[config.mk]
export PLATFORM = asap7
export DESIGN_NAME = logicnet_lut_layer_flat
export DESIGN_NICKNAME = d
export VERILOG_FILES = /design/src/rtl/logicnet_pkg.sv /design/src/rtl/logicnet_lut_layer_if.sv /design/src/rtl/logicnet_lut_ram.sv /design/src/rtl/logicnet_lut_layer.sv /design/src/flat_wrapper.sv
export SDC_FILE = /design/constraint.sdc
export NUM_CORES = 1
export LEC_CHECK = 0
export ABC_AREA = 1
export BUFFER_PORTS_ARGS = -buffer_cell BUFx4_ASAP7_75t_R
export CORE_ASPECT_RATIO = 0.75
export CORE_MARGIN = 2
export CORE_UTILIZATION = 65
export CORNER = BC
export CTS_CLUSTER_SIZE = 40
export DETAILED_ROUTE_END_ITERATION = 10
export PLACE_DENSITY_LB_ADDON = 0.08
export SLEW_MARGIN = 30
export SYNTH_ARGS = -nofsm -noshare
export SYNTH_HDL_FRONTEND = slang
export SYNTH_SLANG_ARGS = --single-unit
export TNS_END_PERCENT = 10
[constraint.sdc]
# times in ps, capacitances in fF
create_clock -name clk -period 503 [get_ports clk]
set_input_delay 25.15 -clock clk [delete_from_list [all_inputs] [get_ports clk]]
set_output_delay 25.15 -clock clk [all_outputs]
set_load 0.5 [all_outputs]
[src/rtl/logicnet_pkg.sv]
// Shared types and sizing helpers for the LogicNets runtime-programmable LUT layer.
package logicnet_pkg;

    typedef enum logic {
        CLEAR = 1'b0,
        RUN   = 1'b1
    } lut_state_e;

    function automatic int table_depth(input int in_bits);
        return 32'sd1 << in_bits;
    endfunction

    function automatic int sel_width(input int n);
        return (n > 32'sd1) ? $clog2(n) : 32'sd1;
    endfunction

endpackage

[src/rtl/logicnet_lut_layer_if.sv]
// Lookup stream, table-write port and status of the LUT layer, bundled for port connection.
interface logicnet_lut_layer_if #(
    parameter int N_NEURONS = 8,
    parameter int IN_BITS   = 6,
    parameter int OUT_BITS  = 1
);
    import logicnet_pkg::*;

    localparam int NW = sel_width(N_NEURONS);

    logic                            in_valid;
    logic                            in_ready;
    logic [N_NEURONS*IN_BITS-1:0]    in_data;
    logic                            out_valid;
    logic                            out_ready;
    logic [N_NEURONS*OUT_BITS-1:0]   out_data;
    logic                            cfg_valid;
    logic                            cfg_ready;
    logic [NW-1:0]                   cfg_neuron;
    logic [IN_BITS-1:0]              cfg_addr;
    logic [OUT_BITS-1:0]             cfg_data;
    logic                            cfg_clear;
    logic                            busy;

    modport master (
        output in_valid, in_data, out_ready,
        output cfg_valid, cfg_neuron, cfg_addr, cfg_data, cfg_clear,
        input  in_ready, out_valid, out_data, cfg_ready, busy
    );

    modport slave (
        input  in_valid, in_data, out_ready,
        input  cfg_valid, cfg_neuron, cfg_addr, cfg_data, cfg_clear,
        output in_ready, out_valid, out_data, cfg_ready, busy
    );

endinterface

[src/rtl/logicnet_lut_ram.sv]
// One neuron truth table: single write port, asynchronous read, storage without reset.
module logicnet_lut_ram
    import logicnet_pkg::*;
#(
    parameter int ADDR_BITS = 6,
    parameter int DATA_BITS = 1
) (
    input  logic                 clk_i,
    input  logic                 we_i,
    input  logic [ADDR_BITS-1:0] waddr_i,
    input  logic [DATA_BITS-1:0] wdata_i,
    input  logic [ADDR_BITS-1:0] raddr_i,
    output logic [DATA_BITS-1:0] rdata_o
);

    localparam int DEPTH = table_depth(ADDR_BITS);

    (* rom_style = "distributed", ram_style = "distributed" *)
    logic [DATA_BITS-1:0] mem_q [DEPTH];

    // table write port
    always_ff @(posedge clk_i) begin
        if (we_i) begin
            mem_q[waddr_i] <= wdata_i;
        end
    end

    assign rdata_o = mem_q[raddr_i];

endmodule

[src/rtl/logicnet_lut_layer.sv]
// Layer of runtime-writable truth-table neurons with a pipelined valid/ready lookup path
// and a sweep that zeroes every table after reset or on request.
module logicnet_lut_layer
    import logicnet_pkg::*;
#(
    parameter int N_NEURONS   = 8,
    parameter int IN_BITS     = 6,
    parameter int OUT_BITS    = 1,
    parameter int PIPE_STAGES = 1
) (
    input logic                 clk,
    input logic                 rst,
    logicnet_lut_layer_if.slave bus
);

    localparam int DW = N_NEURONS * OUT_BITS;
    localparam int NW = sel_width(N_NEURONS);

    lut_state_e                      state_q;
    logic [IN_BITS-1:0]              clr_cnt_q;
    logic                            busy_q;
    logic                            run_q;

    logic [PIPE_STAGES-1:0]          valid_q;
    logic [PIPE_STAGES-1:0][DW-1:0]  data_q;
    logic [PIPE_STAGES-1:0]          adv_s;
    logic [PIPE_STAGES:0]            chain_valid_s;
    logic [PIPE_STAGES:0][DW-1:0]    chain_data_s;

    logic [DW-1:0]                   lookup_s;
    logic                            accept_s;
    logic                            clearing_s;
    logic                            cfg_wr_s;
    logic [IN_BITS-1:0]              waddr_s;
    logic [OUT_BITS-1:0]             wdata_s;

    // clear/run state machine; busy and run flags are registered alongside the state
    always_ff @(posedge clk) begin
        if (rst) begin
            state_q   <= CLEAR;
            clr_cnt_q <= '0;
            busy_q    <= 1'b1;
            run_q     <= 1'b0;
        end else begin
            case (state_q)
                CLEAR: begin
                    clr_cnt_q <= clr_cnt_q + 1'b1;
                    if (clr_cnt_q == {IN_BITS{1'b1}}) begin
                        state_q <= RUN;
                        busy_q  <= 1'b0;
                        run_q   <= 1'b1;
                    end
                end
                RUN: begin
                    if (bus.cfg_clear) begin
                        state_q   <= CLEAR;
                        clr_cnt_q <= '0;
                        busy_q    <= 1'b1;
                        run_q     <= 1'b0;
                    end
                end
                default: begin
                    state_q   <= CLEAR;
                    clr_cnt_q <= '0;
                    busy_q    <= 1'b1;
                    run_q     <= 1'b0;
                end
            endcase
        end
    end

    // a stage may load when it is empty or the stage after it moves this cycle
    always_comb begin
        logic down_s;
        adv_s  = '0;
        down_s = bus.out_ready;
        for (int s = PIPE_STAGES - 1; s >= 0; s--) begin
            adv_s[s] = ~valid_q[s] | down_s;
            down_s   = adv_s[s];
        end
    end

    assign accept_s      = bus.in_valid & bus.in_ready;
    assign chain_valid_s = {valid_q, accept_s};
    assign chain_data_s  = {data_q, lookup_s};

    // sweep writes zeros to every table; table writes share one address/data bus
    assign clearing_s = (state_q == CLEAR);
    assign cfg_wr_s   = run_q & bus.cfg_valid & ~bus.cfg_clear;
    assign waddr_s    = clearing_s ? clr_cnt_q : bus.cfg_addr;
    assign wdata_s    = clearing_s ? {OUT_BITS{1'b0}} : bus.cfg_data;

    for (genvar n = 0; n < N_NEURONS; n++) begin : g_neuron
        logic we_s;
        assign we_s = clearing_s | (cfg_wr_s & (bus.cfg_neuron == NW'(n)));

        logicnet_lut_ram #(
            .ADDR_BITS (IN_BITS),
            .DATA_BITS (OUT_BITS)
        ) u_ram (
            .clk_i   (clk),
            .we_i    (we_s),
            .waddr_i (waddr_s),
            .wdata_i (wdata_s),
            .raddr_i (bus.in_data[n*IN_BITS +: IN_BITS]),
            .rdata_o (lookup_s[n*OUT_BITS +: OUT_BITS])
        );
    end

    // lookup pipeline; data only reloads when a valid beat enters the stage
    always_ff @(posedge clk) begin
        if (rst) begin
            valid_q <= '0;
            data_q  <= '0;
        end else begin
            for (int s = 0; s < PIPE_STAGES; s++) begin
                if (adv_s[s]) begin
                    valid_q[s] <= chain_valid_s[s];
                    if (chain_valid_s[s]) begin
                        data_q[s] <= chain_data_s[s];
                    end
                end
            end
        end
    end

    assign bus.in_ready  = run_q & adv_s[0];
    assign bus.out_valid = valid_q[PIPE_STAGES-1];
    assign bus.out_data  = data_q[PIPE_STAGES-1];
    assign bus.cfg_ready = run_q;
    assign bus.busy      = busy_q;

endmodule

[src/flat_wrapper.sv]
// flat-port wrapper written by rule: the top's interface ports become plain ports
module logicnet_lut_layer_flat import logicnet_pkg::*;
#(
    parameter int N_NEURONS   = 8,
    parameter int IN_BITS     = 6,
    parameter int OUT_BITS    = 1,
    parameter int PIPE_STAGES = 1
)
  (clk, rst, bus_in_valid, bus_in_data, bus_out_ready, bus_cfg_valid, bus_cfg_neuron, bus_cfg_addr, bus_cfg_data, bus_cfg_clear, bus_in_ready, bus_out_valid, bus_out_data, bus_cfg_ready, bus_busy);
  logicnet_lut_layer_if #(.N_NEURONS(N_NEURONS), .IN_BITS(IN_BITS), .OUT_BITS(OUT_BITS)) bus_i ();
  input logic clk;
  input logic rst;
  input wire logic [$bits(bus_i.in_valid)-1:0] bus_in_valid;
  input wire logic [$bits(bus_i.in_data)-1:0] bus_in_data;
  input wire logic [$bits(bus_i.out_ready)-1:0] bus_out_ready;
  input wire logic [$bits(bus_i.cfg_valid)-1:0] bus_cfg_valid;
  input wire logic [$bits(bus_i.cfg_neuron)-1:0] bus_cfg_neuron;
  input wire logic [$bits(bus_i.cfg_addr)-1:0] bus_cfg_addr;
  input wire logic [$bits(bus_i.cfg_data)-1:0] bus_cfg_data;
  input wire logic [$bits(bus_i.cfg_clear)-1:0] bus_cfg_clear;
  output wire logic [$bits(bus_i.in_ready)-1:0] bus_in_ready;
  output wire logic [$bits(bus_i.out_valid)-1:0] bus_out_valid;
  output wire logic [$bits(bus_i.out_data)-1:0] bus_out_data;
  output wire logic [$bits(bus_i.cfg_ready)-1:0] bus_cfg_ready;
  output wire logic [$bits(bus_i.busy)-1:0] bus_busy;
  assign bus_i.in_valid = bus_in_valid;
  assign bus_i.in_data = bus_in_data;
  assign bus_i.out_ready = bus_out_ready;
  assign bus_i.cfg_valid = bus_cfg_valid;
  assign bus_i.cfg_neuron = bus_cfg_neuron;
  assign bus_i.cfg_addr = bus_cfg_addr;
  assign bus_i.cfg_data = bus_cfg_data;
  assign bus_i.cfg_clear = bus_cfg_clear;
  assign bus_in_ready = bus_i.in_ready;
  assign bus_out_valid = bus_i.out_valid;
  assign bus_out_data = bus_i.out_data;
  assign bus_cfg_ready = bus_i.cfg_ready;
  assign bus_busy = bus_i.busy;
  logicnet_lut_layer #(.N_NEURONS(N_NEURONS), .IN_BITS(IN_BITS), .OUT_BITS(OUT_BITS), .PIPE_STAGES(PIPE_STAGES)) u_core (.clk(clk), .rst(rst), .bus(bus_i));
endmodule
==> results of run 1 <==
## tightest hold or removal path, stage by stage
cell and delay (ps):
BUFx2 10, BUFx4 18, NAND2x1 11, AO22x1 18
AND3x1 11
## state kept, by name, indices dropped and copies added, names as in the netlist
register,flops
u_core.g_neuron.u_ram.mem_q,512
u_core.bus.out_data,8
u_core.clr_cnt_q,6
u_core.bus.busy,1
u_core.bus.cfg_ready,1
u_core.bus.out_valid,1
u_core.state_q,1
## path summary, 6_finish.rpt
check	slack (ps)	start	depth (start not counted)	end
setup reg to reg	158	u_core.state_q	5	u_core.g_neuron[7].u_ram.mem_q[52]
hold / removal	2	bus_cfg_clear	5	u_core.clr_cnt_q[2]
hold reg to reg	36	u_core.g_neuron[0].u_ram.mem_q[1]	1	u_core.g_neuron[0].u_ram.mem_q[1]
setup / recovery	158	u_core.state_q	5	u_core.g_neuron[7].u_ram.mem_q[52]
## logic make-up after synthesis
kind of cell           count (synthesis)  synth area share
AO/OA/AOI/OAI                       1485             0.351
buffers and inverters                538            0.0806
flip-flops                           530             0.345
AND/OR/NAND/NOR                     1084             0.224
## per-layer routing
metal / up-vias / routed length [µm] / GRT usage
M1: 11802 / - / -
M2: 17424 / 4260 / 0.347
M3: 2169 / 5170 / 0.276
M4: 170 / 1520 / 0.0490
M5: 7 / 265 / 0.0212
M6: 2 / 5 / 0
M7: - / 2 / 0
## synth_stat cells, drive strengths merged
| library cell | number | share of area |
|---|---|---|
| OAI21 | 570 | 0.15 |
| NAND2 | 563 | 0.11 |
| DFFHQN | 530 | 0.34 |
| AO21 | 526 | 0.10 |
| BUF | 308 | 0.058 |
| AOI21 | 290 | 0.075 |
| NOR2 | 275 | 0.054 |
| INV | 230 | 0.023 |
| AND3 | 95 | 0.022 |
| OA21 | 85 | 0.019 |
| AND2 | 80 | 0.023 |
| OR2 | 68 | 0.013 |
| AOI211 | 5 | 0.0020 |
| OAI22 | 5 | 0.0016 |
| NOR3 | 3 | 0.0011 |
| AO32 | 2 | 0.00052 |
| AO22 | 1 | 0.00029 |
| OA211 | 1 | 0.00026 |
## where the power goes
part,total (µW),internal (µW),switching (µW)
Combinational,414,176,238
Sequential,1720,1680,40.5
Clock,1180,603,582
## repair_timing
item / CTS / global route
endpoints found under the hold margin: 16 / 0
setup endpoints to repair: 0 / 0
hold buffers: 73 / 0
## placed cells by master (no fill, tap or decap), types with 13 or more instances in the layout
| master | netlist | final |
|---|---|---|
| AND2x4 | 55 | 55 |
| AND3x1 | 79 | 79 |
| BUFx16f | 0 | 25 |
| OA21x2 | 85 | 85 |
| OR2x2 | 68 | 68 |
| BUFx2 | 218 | 79 |
| BUFx3 | 54 | 26 |
| OAI21x1 | 570 | 570 |
| AO21x1 | 522 | 514 |
| AND3x4 | 13 | 13 |
| NAND2x1 | 555 | 554 |
| BUFx4 | 1 | 75 |
| NOR2x1 | 274 | 274 |
| AND2x2 | 25 | 25 |
| INVx1 | 223 | 223 |
| DFFHQNx1 | 530 | 530 |
| AOI21x1 | 290 | 290 |
## layout make-up
cell class,instances,share of cell area
clock buffers,41,0.0233
repair buffers,186,0.0382
multi-input cells,2569,0.564
inverters,230,0.0223
flip-flops and latches,530,0.338
well taps,208,0.0133
clock inverters,6,0.00134
## through the flow
| stage | total power [µW] | instances | worst slack (ps) |
|---|---|---|---|
| after floorplan | 2120 | 3637 | 281 |
| after global placement | 2170 | 3649 | 195 |
| after detailed placement | 2180 | 3649 | 186 |
| after CTS | 3310 | 3769 | 190 |
| after global routing | 3370 | 3770 | 164 |
| final | 3320 | 3770 | 158 |
==> metrics.cfg, run 1 <==
[grt]
grt_pass1_vias=27666
grt_max_degree=105
grt_pass1_wl_mm=16.3
track_usage=0.142
gr-total-overflow=0

[finish]
diodes=0
layout.nets=3608
ff_latch_area_um2=155
area_growth_pct=2.03
final_area_um2=457
final_core_util=0.675
drive_above_1_share=0.144
multi_input_comb_area_um2=258
nFillCells=3548

[detailed_routing]
drt_pass1_iterations=4
drt_iter0_drc=834
wl_per_cell_um=2.98
wl_mm=11.2
drc=0
route.vias.total=31574
viasPerCell=8.38
antenna_left=0

[logic_synthesis]
ys_types=32
ys_seq_area_frac=0.345
yosysWarnings=1
synth_area_um2=448
synth_area_per_cell_um2=0.123
synth_nets=3701
yosys_register_bits=530
synth_cells=3637

[placed_design]
io_buffers=75
place_hpwl_mm=6.85
place_congestion=0.581
placed_cell_area_um2=440

[setup_path]
cp_cell_sequence=INVx3 > NAND2x2 > BUFx24 > NOR2x1 > AO21x1
worst_setup_path_start_kind=flip-flop
crit_required_ps=576
endpoint_kind=flip-flop
crit_fanout=71
cp.buffers_inverters=2
crit_path_max_incr_delay_ps=96
cp_slowest_cell=DFFHQNx1
critical_path_arrival_ps=419
worstSetupPathType=flip-flop to flip-flop
critPathTopFamily=flip-flops

[floorplanning]
initial_core_util=0.661
dieArea_um2=918
rows=83
die_w_um=34.3
core_area_um2=678
ioPinCount=76
dieHeight_um=26.7

[sta]
timing.hold.ws_ps=2.49
finClkSkew_ps=10.1
timing.fmax_ghz=2.89
tns_ps=0
fin_crit_ps=345
slew_headroom=0.345
drv_slew=0
worst-slew-pin-transition_ps=210
rsz0062_at_grt=no
finalCritPeriodShare=0.687
setup_viol=0
final_hold_viol_count=0

[clocking]
tritoncts=built
cts.sinks=530
cts_root_buf=BUFx8
cts.htree.levels=1
cts.path.max_buffers=3
cts-buffers-inserted=27
post_cts_resized=0
cts_setup_buffers=0
insertion_delay_ps=78
clk_pin_slew_ps=17

[flow_run]
cap_violations=0

[power]
max-vdd-ir-drop_mv=4.63
p_leak_uw=0.316
power_density_nw_per_um2=7260

[min_path]
hp-class=input pin to flip-flop

[status]
status=complete, no violations

Power figures use the tool's default switching activity.
==> inputs of run 2 (changes only) <==
--- a/config.mk
+++ b/config.mk
@@ -9,7 +9,7 @@
 export BUFFER_PORTS_ARGS = -buffer_cell BUFx4_ASAP7_75t_R
 export CORE_ASPECT_RATIO = 0.75
 export CORE_MARGIN = 2
-export CORE_UTILIZATION = 65
+export CORE_UTILIZATION = 63
 export CORNER = BC
 export CTS_CLUSTER_SIZE = 40
 export DETAILED_ROUTE_END_ITERATION = 10
==> constraint.sdc (replaced) <==
# times in ps, capacitances in fF
create_clock -name clk -period 340 [get_ports clk]
set_input_delay 17 -clock clk [delete_from_list [all_inputs] [get_ports clk]]
set_output_delay 17 -clock clk [all_outputs]
set_load 0.5 [all_outputs]
==> metrics.cfg, run 2 (same netlist as run 1, synthesis figures left out) <==
[status]
status=complete, no violations

[clocking]
tritoncts=built
cts_root_buf=BUFx8
cts.sinks=530
cts_hold_buf=89
post_cts_resized=0
cts_setup_buffers=0
cts.htree.levels=1
clk_pin_slew_ps=18
cts-buffers-inserted=26
cts.path.max_buffers=3
insertion_delay_ps=78

[sta]
timing.hold.ws_ps=3.97
setup_viol=0
drv_slew=0
finalCritPeriodShare=0.910
final_hold_viol_count=0
tns_ps=0
slew_headroom=0.346
fin_crit_ps=309
rsz0062_at_grt=no
timing.fmax_ghz=3.23
worst-slew-pin-transition_ps=209
finClkSkew_ps=9.84

[detailed_routing]
drc=0
viasPerCell=8.51
route.vias.total=32338
drt_pass1_iterations=5
wl_per_cell_um=3.02
wl_mm=11.5
antenna_left=0
drt_iter0_drc=787

[finish]
largest_reg_flops=512
final_cell_mix=OAI21x1, NAND2x1, DFFHQNx1, AO21x1, AOI21x1
fin_cells=3801
regMostFlops=u_core.g_neuron.u_ram.mem_q
area_growth_pct=2.45
layout.nets=3637
drive_above_1_share=0.150
layout_commonest_cell=OAI21x1
diodes=0

[floorplanning]
rows=84
core_area_um2=697
dieArea_um2=943
dieHeight_um=27.1
die_w_um=34.8
ioPinCount=76
initial_core_util=0.643

[grt]
grt_pass1_vias=28355
gr-total-overflow=0
track_usage=0.141
grt_max_degree=93
grt_pass1_wl_mm=16.7

[setup_path]
critPathTopFamily=flip-flops
worstSetupPathType=flip-flop to flip-flop
endpoint_kind=flip-flop
crit_required_ps=410
critical_path_arrival_ps=380
crit_fanout=48
r2r_slack_ps=31
cp.buffers_inverters=2
worst_setup_path_start_kind=flip-flop
cp_cell_sequence=INVx3 > NAND2x2 > BUFx6f > NOR2x1 > AO21x2
cp_slowest_cell=DFFHQNx1
crit_path_max_incr_delay_ps=79

[power]
power_density_nw_per_um2=10700
max-vdd-ir-drop_mv=6.08
p_leak_uw=0.317

[flow_run]
cap_violations=0

[min_path]
hp-class=input pin to flip-flop

[placed_design]
dp_cells=3667
io_buffers=75
place_hpwl_mm=7.10
place_congestion=0.589

-- run 2: layout make-up --
type	instances	area [µm²]
clock buffer	39	10.5
inverter	230	10.2
multi-input combinational	2569	258
timing repair buffer	216	19.6
fill	3642	238
sequential	530	155
clock inverter	6	0.467
tap	211	6.15
-- run 2: where the power goes --
part | switching [µW] | internal [µW] | leakage, µW | total, µW
clock | 854 | 877 | 0.0107 | 1730
sequential | 60.6 | 2480 | 0.0738 | 2540
combinational | 357 | 264 | 0.233 | 621
total | 1270 | 3620 | 0.317 | 4900
-- run 2: metrics by stage --
step           setup WS [ps]  cell area (µm²)  utilization  power (µW)
2_1_floorplan            118              448            -        3140
3_3_place_gp            62.9              442        0.634        3220
3_5_place_dp            58.0              442        0.634        3230
4_1_cts                 56.4              459        0.659        4880
5_1_grt                 41.4              459        0.659        4970
6_report                30.6              459        0.659        4900
-- run 2: worst paths after layout --
| path | from | endpoint | cells past startpoint |
|---|---|---|---|
| worst min-delay path | bus_cfg_clear | u_core.clr_cnt_q[2] | 6 |
| worst max register to register | u_core.state_q | u_core.g_neuron[2].u_ram.mem_q[55] | 5 |
| worst max-delay path | u_core.state_q | u_core.g_neuron[2].u_ram.mem_q[55] | 5 |
| worst min register to register | u_core.g_neuron[3].u_ram.mem_q[41] | u_core.g_neuron[3].u_ram.mem_q[41] | 1 |
-- run 2: tightest hold or removal path, delay by kind of cell --
family                 cells  cell delay, ps
AOI/OAI and AO/OA          1              17
and+or+nand+nor            2              20
buffers and inverters      3              40
-- run 2: metal layers --
layer	global-route usage	up-vias	routed length (µm)	share of wire
M7	0	-	0	0
M6	0	0	0	0
M5	0.0176	0	233	0.020
M1	-	11859	-	-
M2	0.348	18015	4400	0.38
M3	0.275	2304	5380	0.47
M4	0.0423	160	1480	0.13
==> inputs of run 3 (changes only) <==
--- a/config.mk
+++ b/config.mk
@@ -7,12 +7,15 @@
 export LEC_CHECK = 0
 export ABC_AREA = 1
 export BUFFER_PORTS_ARGS = -buffer_cell BUFx4_ASAP7_75t_R
+export CELL_PAD_IN_SITES_DETAIL_PLACEMENT = 1
+export CELL_PAD_IN_SITES_GLOBAL_PLACEMENT = 1
 export CORE_ASPECT_RATIO = 0.75
 export CORE_MARGIN = 2
-export CORE_UTILIZATION = 63
+export CORE_UTILIZATION = 51
 export CORNER = BC
 export CTS_CLUSTER_SIZE = 40
 export DETAILED_ROUTE_END_ITERATION = 10
+export GPL_ROUTABILITY_DRIVEN = 1
 export PLACE_DENSITY_LB_ADDON = 0.08
 export SLEW_MARGIN = 30
 export SYNTH_ARGS = -nofsm -noshare
==> metrics.cfg, run 3 (same netlist as run 1, synthesis figures left out) <==
[status]
status=complete, no violations

[clocking]
insertion_delay_ps=85
cts.htree.levels=1
cts.path.max_buffers=3
cts_root_buf=BUFx8
cts.sinks=530
cts_setup_buffers=0
cts-buffers-inserted=28
tritoncts=built
post_cts_resized=0
clk_pin_slew_ps=19
cts_hold_buf=97

[min_path]
hp-class=input pin to flip-flop
worstHoldStart=bus_out_ready
min_path_cells=7
hold_path_end=u_core.bus.out_valid

[detailed_routing]
route.vias.total=32619
drc=0
wl_per_cell_um=3.32
wl_mm=12.8
viasPerCell=8.46
drt_pass1_iterations=4
drt_iter0_drc=717
antenna_left=0

[floorplanning]
core_area_um2=866
dieHeight_um=29.7
dieArea_um2=1130
ioPinCount=76
rows=94
initial_core_util=0.517
die_w_um=38.2

[grt]
grtUsagem4=0.0409
grt_pass1_wl_mm=18.4
grtUsagem2=0.314
gr-total-overflow=0
top_usage_layer=M2
grt_use_m3=0.262
grt_pass1_vias=29748
grt_max_degree=72
track_usage=0.131

[setup_path]
worst_r2r_startpoint=u_core.state_q
critPathTopFamily=simple AND/OR/NAND/NOR gates
crit_path_max_incr_delay_ps=71
r2r_end=u_core.g_neuron[2].u_ram.mem_q[32]
cp.buffers_inverters=2
cp_cell_sequence=BUFx3 > NAND2x1 > OAI21x1 > INVx2 > AND3x4 > AND2x4 > NAND2x1 > NOR2x1 > AO21x1
crit_required_ps=407
worstSetupPathType=flip-flop to flip-flop
worst_setup_path_start_kind=flip-flop
crit_fanout=15
reg2regPathDepth=9
endpoint_kind=flip-flop
cp_common_cell=NAND2x1
cp_slowest_cell=DFFHQNx1
critical_path_arrival_ps=357
r2r_slack_ps=51

[sta]
tns_ps=0
rsz0062_at_grt=no
timing.hold.ws_ps=8.53
setup_viol=0
finClkSkew_ps=11.1
finalCritPeriodShare=0.851
slew_headroom=0.501
timing.fmax_ghz=3.46
fin_crit_ps=289
worst-slew-pin-transition_ps=160
final_hold_viol_count=0
drv_slew=0

[finish]
largest_reg_flops=512
final_cell_mix=OAI21x1, NAND2x1, DFFHQNx1, AO21x1, AOI21x1
diodes=0
layout_commonest_cell=OAI21x1
drive_above_1_share=0.158
layout.nets=3665
regMostFlops=u_core.g_neuron.u_ram.mem_q
fin_cells=3857
area_growth_pct=3.46

[power]
max-vdd-ir-drop_mv=5.55
power_density_nw_per_um2=10800
p_leak_uw=0.323

[placed_design]
place_hpwl_mm=8.09
io_buffers=75
place_congestion=0.588
dp_cells=3710

[flow_run]
cap_violations=0

run 3: layout make-up:
| type | count | area (µm²) |
|---|---|---|
| Inverter | 230 | 10.2 |
| Clock inverter | 10 | 0.919 |
| Tap cell | 236 | 6.88 |
| Multi-Input combinational cell | 2569 | 258 |
| Clock buffer | 40 | 10.9 |
| Sequential cell | 530 | 155 |
| Timing Repair Buffer | 242 | 22.5 |
| Fill cell | 5931 | 403 |
run 3: layer usage:
metal,up-vias,routed length [µm],part of all wire
M3,1752,6080,0.47
M2,18765,5150,0.40
M4,180,1330,0.10
M6,0,24,0.0019
M5,4,241,0.019
M1,11918,-,-
M7,-,0,0
run 3: tightest hold or removal path, delay by kind of cell:
family          cells  cell delay [ps]
simple gates        1                7
compound gates      1               15
buf+inv             5               64
run 3: metrics by stage:
stage / worst slack, ps / utilization / total power [µW] / cell area [µm²]
after CTS: 58.1 / 0.535 / 5000 / 464
after global routing: 46.3 / 0.535 / 5090 / 464
after floorplan: 118 / - / 3140 / 448
final: 50.7 / 0.535 / 5000 / 464
after detailed placement: 59.5 / 0.513 / 3230 / 445
after global placement: 63.2 / 0.513 / 3230 / 445
run 3: worst max path at each step:
stage	startpoint	end	slack, ps	cells after the start
3_3_place_gp	bus_in_data[24]	u_core.bus.out_data[4]	63	11
4_1_cts	u_core.state_q	u_core.g_neuron[4].u_ram.mem_q[44]	58	9
2_1_floorplan	u_core.state_q	u_core.g_neuron[0].u_ram.mem_q[3]	118	9
5_1_grt	u_core.state_q	u_core.g_neuron[2].u_ram.mem_q[32]	46	9
3_5_place_dp	bus_in_data[24]	u_core.bus.out_data[4]	59	11
6_report	u_core.state_q	u_core.g_neuron[2].u_ram.mem_q[32]	51	9
run 3: where the power goes:
group,switching [µW],internal [µW]
registers,60.1,2480
clock network,907,927
logic,361,266
